[src/rtl/gpio_mmio_bank.sv]
// Memory-mapped GPIO bank: WIDTH pins with direction, atomic set/clear, synchronised inputs and edge interrupts.
// Optional input debouncing is enabled by defining GPIO_DEBOUNCE_EN.
module gpio_mmio_bank #(
    parameter logic [31:0] BASE_MEMORY = 32'hFFFF_FFE0,
    parameter int          WIDTH       = 8,
    parameter logic [31:0] OUT_RESET   = 32'h0000_0003,
    parameter int          SYNC_STAGES = 2
`ifdef GPIO_DEBOUNCE_EN
    ,
    parameter int          DEBOUNCE_CYCLES = 16
`endif
) (
    input  logic             clk,
    input  logic             rst_n,
    input  logic [31:0]      memAddress,
    input  logic [31:0]      memWriteData,
    input  logic             memWrite,
    input  logic [3:0]       byteMask,
    output logic [31:0]      memReadData,
    input  logic [WIDTH-1:0] gpio_in,
    output logic [WIDTH-1:0] gpio_out,
    output logic [WIDTH-1:0] gpio_oe,
    output logic             irq
);

    // Register byte k travels on bus byte 3-k in both directions.
    function automatic logic [31:0] lane_swap(input logic [31:0] w);
        return {w[7:0], w[15:8], w[23:16], w[31:24]};
    endfunction

    function automatic logic [31:0] zext(input logic [WIDTH-1:0] v);
        logic [31:0] r;
        r = 32'h0;
        r[WIDTH-1:0] = v;
        return r;
    endfunction

    logic [WIDTH-1:0] data_out_r, dir_r, irq_en_r, irq_edge_r, irq_status_r, prev_r;
    logic [WIDTH-1:0] sync_r [SYNC_STAGES];
    logic [31:0]      rd_data_r;

    logic [WIDTH-1:0] data_out_nxt_s, dir_nxt_s, irq_en_nxt_s, irq_edge_nxt_s, status_nxt_s;
    logic [WIDTH-1:0] w1c_s, edge_s, sync_s, in_s, wbits_s, wmask_s, wsel_s;
    logic [31:0]      offset_s, wdata_sw_s, mask32_s, rd_val_s, rd_nxt_s;
    logic             hit_s, wr_s, unused_s;
    logic [2:0]       idx_s;

    assign offset_s   = memAddress - BASE_MEMORY;
    assign hit_s      = (offset_s[31:5] == 27'd0);
    assign idx_s      = memAddress[4:2];
    assign wr_s       = hit_s & memWrite;
    assign wdata_sw_s = lane_swap(memWriteData);
    assign mask32_s   = {{8{byteMask[3]}}, {8{byteMask[2]}}, {8{byteMask[1]}}, {8{byteMask[0]}}};
    assign wbits_s    = wdata_sw_s[WIDTH-1:0];
    assign wmask_s    = mask32_s[WIDTH-1:0];
    assign wsel_s     = wbits_s & wmask_s;
    assign unused_s   = ^{offset_s[4:0], wdata_sw_s, mask32_s};

    assign sync_s = sync_r[SYNC_STAGES-1];

`ifdef GPIO_DEBOUNCE_EN
    localparam int CW = $clog2(DEBOUNCE_CYCLES + 1);
    logic [CW-1:0]    db_cnt_r [WIDTH];
    logic [WIDTH-1:0] stable_r;

    // Per-pin debounce: adopt the synchronised value only after it has differed for DEBOUNCE_CYCLES cycles.
    always_ff @(posedge clk or negedge rst_n) begin
        if (!rst_n) begin
            stable_r <= {WIDTH{1'b0}};
            for (int i = 0; i < WIDTH; i++) db_cnt_r[i] <= {CW{1'b0}};
        end else begin
            for (int i = 0; i < WIDTH; i++) begin
                if (sync_s[i] != stable_r[i]) begin
                    if (db_cnt_r[i] == CW'(DEBOUNCE_CYCLES - 1)) begin
                        stable_r[i] <= sync_s[i];
                        db_cnt_r[i] <= {CW{1'b0}};
                    end else begin
                        db_cnt_r[i] <= db_cnt_r[i] + CW'(1);
                    end
                end else begin
                    db_cnt_r[i] <= {CW{1'b0}};
                end
            end
        end
    end

    assign in_s = stable_r;
`else
    assign in_s = sync_s;
`endif

    assign edge_s = (irq_edge_r & prev_r & ~in_s) | (~irq_edge_r & ~prev_r & in_s);

    // Register write decode; SET/CLR act on DATA_OUT, index 7 produces W1C bits.
    always_comb begin
        data_out_nxt_s = data_out_r;
        dir_nxt_s      = dir_r;
        irq_en_nxt_s   = irq_en_r;
        irq_edge_nxt_s = irq_edge_r;
        w1c_s          = {WIDTH{1'b0}};
        if (wr_s) begin
            case (idx_s)
                3'd0:    data_out_nxt_s = (data_out_r & ~wmask_s) | wsel_s;
                3'd1:    dir_nxt_s      = (dir_r & ~wmask_s) | wsel_s;
                3'd3:    data_out_nxt_s = data_out_r | wsel_s;
                3'd4:    data_out_nxt_s = data_out_r & ~wsel_s;
                3'd5:    irq_en_nxt_s   = (irq_en_r & ~wmask_s) | wsel_s;
                3'd6:    irq_edge_nxt_s = (irq_edge_r & ~wmask_s) | wsel_s;
                3'd7:    w1c_s          = wsel_s;
                default: w1c_s          = {WIDTH{1'b0}};
            endcase
        end else begin
            w1c_s = {WIDTH{1'b0}};
        end
        // A fresh edge outranks a simultaneous clear.
        status_nxt_s = (irq_status_r & ~w1c_s) | edge_s;
    end

    // Read mux on pre-write register values.
    always_comb begin
        rd_val_s = 32'h0;
        case (idx_s)
            3'd0:    rd_val_s = zext(data_out_r);
            3'd1:    rd_val_s = zext(dir_r);
            3'd2:    rd_val_s = zext(in_s);
            3'd5:    rd_val_s = zext(irq_en_r);
            3'd6:    rd_val_s = zext(irq_edge_r);
            3'd7:    rd_val_s = zext(irq_status_r);
            default: rd_val_s = 32'h0;
        endcase
        if (hit_s) begin
            rd_nxt_s = lane_swap(rd_val_s);
        end else begin
            rd_nxt_s = 32'h0;
        end
    end

    // Synchroniser chain, previous-input register and all architectural registers.
    always_ff @(posedge clk or negedge rst_n) begin
        if (!rst_n) begin
            for (int s = 0; s < SYNC_STAGES; s++) sync_r[s] <= {WIDTH{1'b0}};
            prev_r       <= {WIDTH{1'b0}};
            data_out_r   <= OUT_RESET[WIDTH-1:0];
            dir_r        <= {WIDTH{1'b1}};
            irq_en_r     <= {WIDTH{1'b0}};
            irq_edge_r   <= {WIDTH{1'b0}};
            irq_status_r <= {WIDTH{1'b0}};
            rd_data_r    <= 32'h0;
        end else begin
            sync_r[0] <= gpio_in;
            for (int s = 1; s < SYNC_STAGES; s++) sync_r[s] <= sync_r[s-1];
            prev_r       <= in_s;
            data_out_r   <= data_out_nxt_s;
            dir_r        <= dir_nxt_s;
            irq_en_r     <= irq_en_nxt_s;
            irq_edge_r   <= irq_edge_nxt_s;
            irq_status_r <= status_nxt_s;
            rd_data_r    <= rd_nxt_s;
        end
    end

    assign memReadData = rd_data_r;
    assign gpio_out    = data_out_r;
    assign gpio_oe     = dir_r;
    assign irq         = |(irq_status_r & irq_en_r);

endmodule

[config.mk]
export PLATFORM = asap7
export DESIGN_NAME = gpio_mmio_bank
export DESIGN_NICKNAME = d
export VERILOG_FILES = /design/src/rtl/gpio_mmio_bank.sv
export SDC_FILE = /design/constraint.sdc
export NUM_CORES = 1
export LEC_CHECK = 0
export ABC_AREA = 1
export BUFFER_PORTS_ARGS = -buffer_cell BUFx2_ASAP7_75t_R
export CORE_MARGIN = 1
export CORE_UTILIZATION = 49
export CORNER = TC
export DETAILED_ROUTE_END_ITERATION = 6
export PLACE_DENSITY_LB_ADDON = 0.12
export SLEW_MARGIN = 20
export SYNTH_ARGS = -nofsm -noshare
export SYNTH_HDL_FRONTEND = slang
export SYNTH_SLANG_ARGS = --single-unit
[constraint.sdc]
# times in ps, capacitances in fF
create_clock -name clk -period 260 [get_ports clk]
set_clock_uncertainty 5 [all_clocks]
set_input_delay 78 -clock clk [delete_from_list [all_inputs] [get_ports clk]]
set_output_delay 78 -clock clk [all_outputs]
set_load 1 [all_outputs]
==> impl_metrics.py, run 1 <==
metrics = {
    "setup_path": {
        "crit_chain": "INVx2, AO22x2, OR4x1, BUFx3",
        "arrival_ps": 225,
        "crit_required_ps": 177,
        "r2r_cells": 6,
        "r2r-end": "memReadData[24]",
        "crit_fanout": 3,
        "critPathLaunch": "irq_en_r[6]",
        "critPathKind": "reg2out",
        "end_kind": "primary output",
        "reg2reg_slack_ps": 69,
        "crit_slowest_cell": "DFFASRHQNx1",
        "start_kind": "flop",
        "r2r_start": "gpio_out[0]",
        "cpPeakStageDelay_ps": 62,
    },
    "timing": {
        "min_period_ps": 308,
        "finalHoldViolCount": 0,
        "relSlewSlack_pct": 71.0,
        "rsz0062_at_grt": "yes",
        "setup_violations": 1,
        "tightest_slew_ps": 92.9,
        "worst_slack_ps": -48.4,
        "max_clock_freq_mhz": 3240,
        "final_max_slew_viol_count": 0,
        "fin_crit_sh_pct": 119,
    },
    "cts": {
        "clk_pin_slew_ps": 24,
        "cts_buffers": 9,
        "clk_path_buf_depth": 2,
        "htreeDepth": 3,
        "cts_root_buf": "BUFx4",
        "clock_latency_ps": 64,
        "cts.sinks": 72,
        "cts_tree": "built",
    },
    "yosys": {
        "syn-instance-count": 408,
        "synth.avg_cell_area_sq_um": 0.145,
        "ys_seq_area_share_pct": 46.0,
        "synthFlopType": "DFFASRHQNx1",
        "yosysWarnings": 1,
        "synthTopCellsByArea": "DFFASRHQNx1 46%, OAI21x1 16%, INVx1 5.8%, AO22x1 4.4%, BUFx2 4.1%",
        "netlist_top_cells_count": "80 x OAI21x1, 79 x INVx1, 72 x DFFASRHQNx1",
        "synth_top_area_share_pct": 46.0,
        "synth.most_common_cell": "OAI21x1",
        "ys_ff_latch": 72,
        "async_flop_share_pct": 100,
        "synth_top_area_cell": "DFFASRHQNx1",
        "syn_area_sq_um": 59.4,
        "synth_cell_types": 26,
    },
    "drt": {
        "drt_iter0_drc": 54,
        "via_per_inst": 6.21,
        "dr_wl_m3_um": 590,
        "wl_m4_um": 153,
        "routed-via-count": 4252,
        "first_pass_iters": 3,
        "drc": 0,
        "routedWlPerCell_um": 1.80,
        "routed_wl_um": 1240,
        "wl_m2_um": 427,
        "ant_nets": 0,
    },
    "cells_and_area": {
        "diodes": 0,
        "layout.nets": 679,
        "drive_above_1_share_pct": 33.7,
        "post-route-util_pct": 63.8,
        "area_growth_pct": 27.3,
    },
    "place": {
        "hpwlAfterDp_um": 954,
        "port-buffer-count": 74,
        "gp_congestion": 0.566,
        "pre_cts_slack_ps": -36.2,
    },
    "hold_path": {
        "whs_path_depth": 1,
        "hold_end": "sync_r[9]",
        "hp-class": "in2reg",
        "min_from": "gpio_in[1]",
    },
    "floorplanning": {
        "die_x_um": 13.0,
        "die_h_um": 13.0,
        "core_sq_um": 118,
        "core.rowCount": 40,
        "initial_utilization_pct": 50.1,
        "die-area_sq_um": 169,
        "pin_count": 128,
    },
    "outcome": {
        "violations": "setup timing",
        "outcome": "complete, but fails checks",
    },
    "pwr": {
        "ir_drop_mv": 3.54,
        "powerDensity_nw_per_um2": 7080,
        "leakage_nw": 58.4,
    },
    "global_route": {
        "grt_max_degree": 47,
        "grt_pass1_wl_um": 1980,
        "grt_pass1_vias": 4075,
        "track_usage_pct": 9.47,
        "grt_overflow": 0,
    },
    "job": {
        "maxCapViolations": 0,
    },
}
-- metal layers --
layer  track usage (%)  vias up  share of wire, %
M1                   -     1587                 -
M2                21.5     2296                35
M3                18.7      306                48
M4                2.56       63                12
M5                3.98        0               5.2
M6                   0        0                 0
M7                   0        -                 0
-- through the flow --
| step | instance area, sq um | setup TNS [ps] | hold WS (ps) | std cells | power, W |
|---|---|---|---|---|---|
| final | 75.6 | -48.4 | 6.97 | 685 | 0.000535 |
| after CTS | 74.4 | -51.8 | 5.89 | 673 | 0.000535 |
| after floorplan | 63.6 | 0 | 41.6 | 502 | 0.000283 |
| after global routing | 75.6 | -58.0 | 3.10 | 685 | 0.000551 |
| after detailed placement | 71.8 | -1455 | 42.1 | 650 | 0.000312 |
| after global placement | 71.8 | -1381 | 41.6 | 650 | 0.000311 |
-- placed cells by master, fill, tap and decap left out, types with 7 or more instances in the layout --
cell / count
AOI21x1: 9
DFFASRHQNx1: 72
INVx2: 24
BUFx3: 41
AND2x2: 11
INVx1: 60
BUFx2: 72
BUFx6f: 7
AOI22x1: 14
BUFx4: 9
NAND2x1: 18
TIELOx1: 24
OAI21x1: 80
OA21x2: 9
NOR2x1: 16
TIEHIx1: 72
AND3x1: 9
NAND2x2: 8
AO22x1: 17
-- worst max-delay path, delay by kind of cell, from the launching register on --
family | cells | cell delay (ps)
buffers and inverters | 2 | 33
AOI/OAI and AO/OA | 1 | 29
and+or+nand+nor | 1 | 37
DFF | 1 | 62
-- power by group --
part / total (W) / leakage [nW] / switching, W / internal [W]
registers: 0.000222 / 11.6 / 0.00000392 / 0.000219
clock network: 0.000229 / 2.15 / 0.000121 / 0.000108
logic: 0.0000836 / 44.7 / 0.0000537 / 0.0000298
total: 0.000535 / 58.4 / 0.000179 / 0.000356
-- cell families (layout without fill, tap and decap cells) --
| logic type | Yosys count | in the layout | synth area share (%) |
|---|---|---|---|
| and+or+nand+nor | 80 | 80 | 15.2 |
| AOI/OAI and AO/OA | 136 | 136 | 28.1 |
| buffers and inverters | 118 | 221 | 10.5 |
| DFF | 72 | 72 | 46.0 |
| other | 2 | 96 | 0.147 |
-- area by class of cell --
class | count | area (sq um)
well taps | 80 | 2.33
repair buffers | 121 | 10.1
fillers | 684 | 42.8
multi-input cells | 216 | 25.9
inverters | 84 | 4.02
tie cells | 96 | 4.20
flip-flops and latches | 72 | 27.3
clock inverters | 4 | 0.321
clock buffers | 12 | 1.44
-- timing repair --
action,4_1_cts,5_1_grt
setup endpoints to repair,9,13
pin swaps,2,0
resized for setup,16,9
setup buffers,6,12
hold buffers,1,0
endpoints found under the hold margin,3,0
-- worst max-delay path by stage --
stage          cells past startpoint  slack (ps)            end
2_1_floorplan                      8           1    gpio_out[0]
3_3_place_gp                       9         -35     gpio_oe[3]
3_5_place_dp                       9         -36  irq_edge_r[1]
4_1_cts                            4         -52            irq
5_1_grt                            4         -57            irq
6_report                           4         -48            irq
-- sequential cells by signal, summed over array words and instances (netlist names) --
| register | flops |
|---|---|
| gpio_oe | 8 |
| gpio_out | 8 |
| in_s | 8 |
| irq_edge_r | 8 |
| irq_en_r | 8 |
| irq_status_r | 8 |
| memReadData | 8 |
| prev_r | 8 |
| sync_r | 8 |
(Power assumes the default switching activity.)
==> inputs of run 2 (changes only) <==
--- a/config.mk
+++ b/config.mk
@@ -11,7 +11,7 @@
 export CORE_UTILIZATION = 49
 export CORNER = TC
 export DETAILED_ROUTE_END_ITERATION = 6
-export PLACE_DENSITY_LB_ADDON = 0.12
+export PLACE_DENSITY_LB_ADDON = 0.15
 export SLEW_MARGIN = 20
 export SYNTH_ARGS = -nofsm -noshare
 export SYNTH_HDL_FRONTEND = slang
==> impl_metrics.py, run 2 (synthesis results as in run 1) <==
metrics = {
    "outcome": {
        "outcome": "complete, but fails checks",
        "violations": "setup timing",
    },
    "setup_path": {
        "end_kind": "primary output",
        "r2r_cells": 6,
        "arrival_ps": 222,
        "r2r-end": "memReadData[24]",
        "reg2reg_slack_ps": 74,
        "critPathLaunch": "irq_en_r[1]",
        "crit_end": "irq",
        "crit_required_ps": 177,
        "crit_fanout": 2,
        "r2r_start": "gpio_out[0]",
        "start_kind": "flop",
        "critPathKind": "reg2out",
    },
    "timing": {
        "relSlewSlack_pct": 77.8,
        "min_period_ps": 305,
        "rsz0062_at_grt": "yes",
        "tightest_slew_ps": 71.2,
        "tns_ps": -44.8,
        "final_max_slew_viol_count": 0,
        "finalHoldViolCount": 0,
        "setup_violations": 1,
        "fin_hold_ws_ps": 8.69,
        "max_clock_freq_mhz": 3280,
        "fin_crit_sh_pct": 117,
        "worst_slack_ps": -44.8,
    },
    "floorplanning": {
        "initial_utilization_pct": 50.1,
        "core.rowCount": 40,
        "die_h_um": 13.0,
        "die-area_sq_um": 169,
        "die_x_um": 13.0,
        "core_sq_um": 118,
        "pin_count": 128,
    },
    "drt": {
        "routed-via-count": 4313,
        "routedWlPerCell_um": 1.81,
        "wl_m2_um": 442,
        "dr_wl_m3_um": 607,
        "first_pass_iters": 4,
        "ant_nets": 0,
        "routed_wl_um": 1250,
        "drc": 0,
        "wl_m4_um": 155,
        "via_per_inst": 6.24,
        "drt_iter0_drc": 76,
    },
    "cts": {
        "clock_latency_ps": 63,
        "htreeDepth": 3,
        "cts_buffers": 9,
        "cts_tree": "built",
        "cts_root_buf": "BUFx4",
        "clk_pin_slew_ps": 23,
        "cts.sinks": 72,
        "clk_path_buf_depth": 2,
    },
    "cells_and_area": {
        "drive_above_1_share_pct": 34.5,
        "final_cell_mix": "80 x OAI21x1, 73 x BUFx2, 72 x DFFASRHQNx1, 72 x TIEHIx1, 58 x INVx1",
        "layout_commonest_cell": "OAI21x1",
        "final_area_sq_um": 76.4,
        "layout.nets": 686,
        "nFillCells": 660,
        "area_growth_pct": 28.7,
        "diodes": 0,
    },
    "pwr": {
        "ir_drop_mv": 4.70,
        "leakage_nw": 60.1,
        "powerDensity_nw_per_um2": 7120,
    },
    "global_route": {
        "grt_max_degree": 26,
        "track_usage_pct": 9.40,
        "grt_overflow": 0,
        "grt_pass1_vias": 4016,
        "grt_pass1_wl_um": 1960,
    },
    "hold_path": {
        "hp-class": "in2reg",
    },
    "place": {
        "gp_congestion": 0.567,
        "place_area_sq_um": 72.2,
        "hpwlAfterDp_um": 961,
        "port-buffer-count": 74,
        "pre_cts_slack_ps": -38.1,
    },
    "job": {
        "maxCapViolations": 0,
    },
}
## run 2: cell count changes in the layout (fill, tap and decap cells not counted)
cell | before | now
BUFx3 | 41 | 46
INVx5 | 1 | 0
INVx4 | 0 | 1
INVx1 | 60 | 58
INVx2 | 24 | 26
INVx3 | 3 | 0
BUFx6f | 7 | 9
AO22x2 | 3 | 2
BUFx2 | 72 | 73
BUFx8 | 3 | 2
BUFx10 | 1 | 3
AO22x1 | 17 | 18
## run 2: worst min path at each step
| stage | startpoint | endpoint | slack, ps | cells past startpoint |
|---|---|---|---|---|
| finish | gpio_in[4] | sync_r[12] | 9 | 1 |
| global route | gpio_in[0] | sync_r[8] | 4 | 1 |
| CTS | rst_n | sync_r[12] | 0.006 | 1 |
| detailed placement | sync_r[14] | in_s[6] | 42 | 1 |
| global placement | sync_r[15] | in_s[7] | 42 | 1 |
| floorplan | sync_r[8] | in_s[0] | 42 | 1 |
## run 2: worst max-delay path, stage by stage, from the launching register on
cell,delay [ps]
DFFASRHQNx1,61
INVx2,10
AO22x1,29
OR4x1,39
BUFx3,20
## run 2: per-layer routing
| metal | global-route usage (%) | share of wire, % | up-vias |
|---|---|---|---|
| M7 | 0 | 0 | - |
| M6 | 0 | 0 | 0 |
| M5 | 3.11 | 3.8 | 0 |
| M4 | 3.13 | 12 | 56 |
| M3 | 18.7 | 48 | 289 |
| M2 | 21.2 | 35 | 2368 |
| M1 | - | - | 1600 |
## run 2: final cells by class
class / instances / area, sq um / share of cell area [%]
multi-input cells: 216 / 25.9 / 33.9
flip-flops and latches: 72 / 27.3 / 35.7
repair buffers: 128 / 10.8 / 14.1
tie cells: 96 / 4.20 / 5.50
well taps: 80 / 2.33 / 3.05
inverters: 84 / 4.05 / 5.31
clock buffers: 14 / 1.75 / 2.29
clock inverters: 1 / 0.0875 / 0.115
## run 2: through the flow
step           utilization, %  power, W  instances
2_1_floorplan               -  0.000283        502
3_3_place_gp             61.0  0.000313        653
3_5_place_dp             61.0  0.000314        653
4_1_cts                  63.3  0.000545        675
5_1_grt                  64.5  0.000562        691
6_report                 64.5  0.000544        691
## run 2: what timing repair did
action / CTS / global route
resized for setup: 18 / 8
setup buffers: 7 / 15
pin swaps: 2 / 2
endpoints found under the setup margin: 9 / 11
hold buffers: 0 / 1
hold endpoints to repair: 0 / 2
## run 2: report_power, final
group	leakage (nW)	internal [W]	total [W]	switching, W
registers	11.6	0.000219	0.000223	0.00000401
clock network	2.34	0.000125	0.000235	0.000110
logic	46.2	0.0000313	0.0000857	0.0000544
==> inputs of run 3 (changes only) <==
--- a/config.mk
+++ b/config.mk
@@ -11,7 +11,7 @@
 export CORE_UTILIZATION = 49
 export CORNER = TC
 export DETAILED_ROUTE_END_ITERATION = 6
-export PLACE_DENSITY_LB_ADDON = 0.15
+export PLACE_DENSITY_LB_ADDON = 0.1
 export SLEW_MARGIN = 20
 export SYNTH_ARGS = -nofsm -noshare
 export SYNTH_HDL_FRONTEND = slang
==> impl_metrics.py, run 3 (synthesis results as in run 1) <==
metrics = {
    "outcome": {
        "outcome": "complete, but fails checks",
        "violations": "setup timing",
    },
    "cells_and_area": {
        "layout_commonest_cell": "OAI21x1",
        "post-route-util_pct": 64.5,
        "ff_latch_area_sq_um": 27.3,
        "area_growth_pct": 28.6,
        "drive_above_1_share_pct": 34.0,
        "final_area_sq_um": 76.3,
        "stdcell_count": 692,
        "layout.nets": 686,
        "final_cell_mix": "80 x OAI21x1, 72 x BUFx2, 72 x DFFASRHQNx1, 72 x TIEHIx1, 61 x INVx1",
        "nFillCells": 644,
        "diodes": 0,
        "multiInputGateArea_sq_um": 25.9,
    },
    "drt": {
        "wl_m4_um": 162,
        "drc": 0,
        "drt_iter0_drc": 85,
        "wl_m2_um": 437,
        "ant_nets": 0,
        "routed-via-count": 4277,
        "routedWlPerCell_um": 1.83,
        "routed_wl_um": 1260,
        "via_per_inst": 6.18,
        "first_pass_iters": 3,
        "dr_wl_m3_um": 626,
    },
    "global_route": {
        "grt_use_m3_pct": 19.1,
        "grtUsagem4_pct": 3.09,
        "grt_pass1_wl_um": 2010,
        "busiest_layer": "M2",
        "track_usage_pct": 9.53,
        "grt_max_degree": 38,
        "m2_usage_pct": 22.1,
        "grt_pass1_vias": 4031,
        "grt_overflow": 0,
    },
    "cts": {
        "cts_buffers": 9,
        "cts_root_buf": "BUFx4",
        "clk_pin_slew_ps": 25,
        "cts.sinks": 72,
        "clk_path_buf_depth": 2,
        "htreeDepth": 3,
        "clock_latency_ps": 63,
        "cts_tree": "built",
    },
    "timing": {
        "setup_violations": 1,
        "fin_hold_ws_ps": 6.93,
        "tns_ps": -50.2,
        "fin_crit_sh_pct": 119,
        "worst_slack_ps": -50.2,
        "rsz0062_at_grt": "yes",
        "max_clock_freq_mhz": 3220,
        "final_max_slew_viol_count": 0,
        "relSlewSlack_pct": 76.5,
        "finalHoldViolCount": 0,
        "tightest_slew_ps": 75.3,
        "min_period_ps": 310,
    },
    "floorplanning": {
        "die_h_um": 13.0,
        "pin_count": 128,
        "core.rowCount": 40,
        "die_x_um": 13.0,
        "core_sq_um": 118,
        "initial_utilization_pct": 50.1,
        "die-area_sq_um": 169,
    },
    "place": {
        "hpwlAfterDp_um": 974,
        "place_area_sq_um": 72.3,
        "port-buffer-count": 74,
        "numPlacedInstances": 653,
        "gp_congestion": 0.545,
    },
    "setup_path": {
        "start_kind": "flop",
        "critPathKind": "reg2out",
        "crit_fanout": 3,
        "end_kind": "primary output",
        "arrival_ps": 227,
        "crit_required_ps": 177,
    },
    "pwr": {
        "ir_drop_mv": 4.25,
        "powerDensity_nw_per_um2": 6940,
        "leakage_nw": 60.2,
    },
    "job": {
        "maxCapViolations": 0,
    },
    "hold_path": {
        "hp-class": "in2reg",
    },
}
## run 3: path summary, 6_finish.rpt
path                                  from              end  slack [ps]  cells after the start
max in group asynchronous            rst_n       gpio_oe[0]         172                      2
setup / recovery           irq_status_r[2]              irq         -50                      4
hold / removal                  gpio_in[1]        sync_r[9]           7                      1
setup reg to reg               gpio_out[0]  memReadData[24]          74                      6
min in group asynchronous            rst_n  irq_status_r[4]          23                      2
hold reg to reg                  sync_r[9]          in_s[1]          40                      1
## run 3: repair_timing
item	in CTS	in global routing
hold endpoints to repair	0	0
gates cloned	0	0
gates resized for setup	14	8
hold buffers	0	0
setup buffers	4	19
endpoints found under the setup margin	9	12
pin swaps	2	0
## run 3: stage by stage
stage	worst slack, ps	power, W
5_1_grt	-58.7	0.000548
3_3_place_gp	-35.8	0.000312
6_report	-50.2	0.000530
3_5_place_dp	-36.4	0.000313
2_1_floorplan	1.07	0.000283
4_1_cts	-53.3	0.000531
## run 3: cell type report
class,count,share of cell area [%]
Sequential cell,72,35.8
Multi-Input combinational cell,216,33.9
Timing Repair Buffer,128,14.3
Tie cell,96,5.50
Inverter,84,5.25
Tap cell,80,3.06
Clock buffer,12,1.80
Clock inverter,4,0.420
## run 3: report_power, final
group	internal, W	switching [W]
registers	0.000219	0.00000390
logic	0.0000307	0.0000538
clock network	0.000102	0.000121
total	0.000351	0.000179
## run 3: worst max-delay path, cell delays in order (launching register included)
cell and delay [ps]:
DFFASRHQNx1 63, INVx2 13, AO22x1 27, OR4x1 39, BUFx3 21
## run 3: per-layer routing
metal  vias up  part of all wire [%]
M7           -                     0
M1        1601                     -
M4          46                    13
M3         291                    50
M5           0                   3.0
M6           0                     0
M2        2339                    35
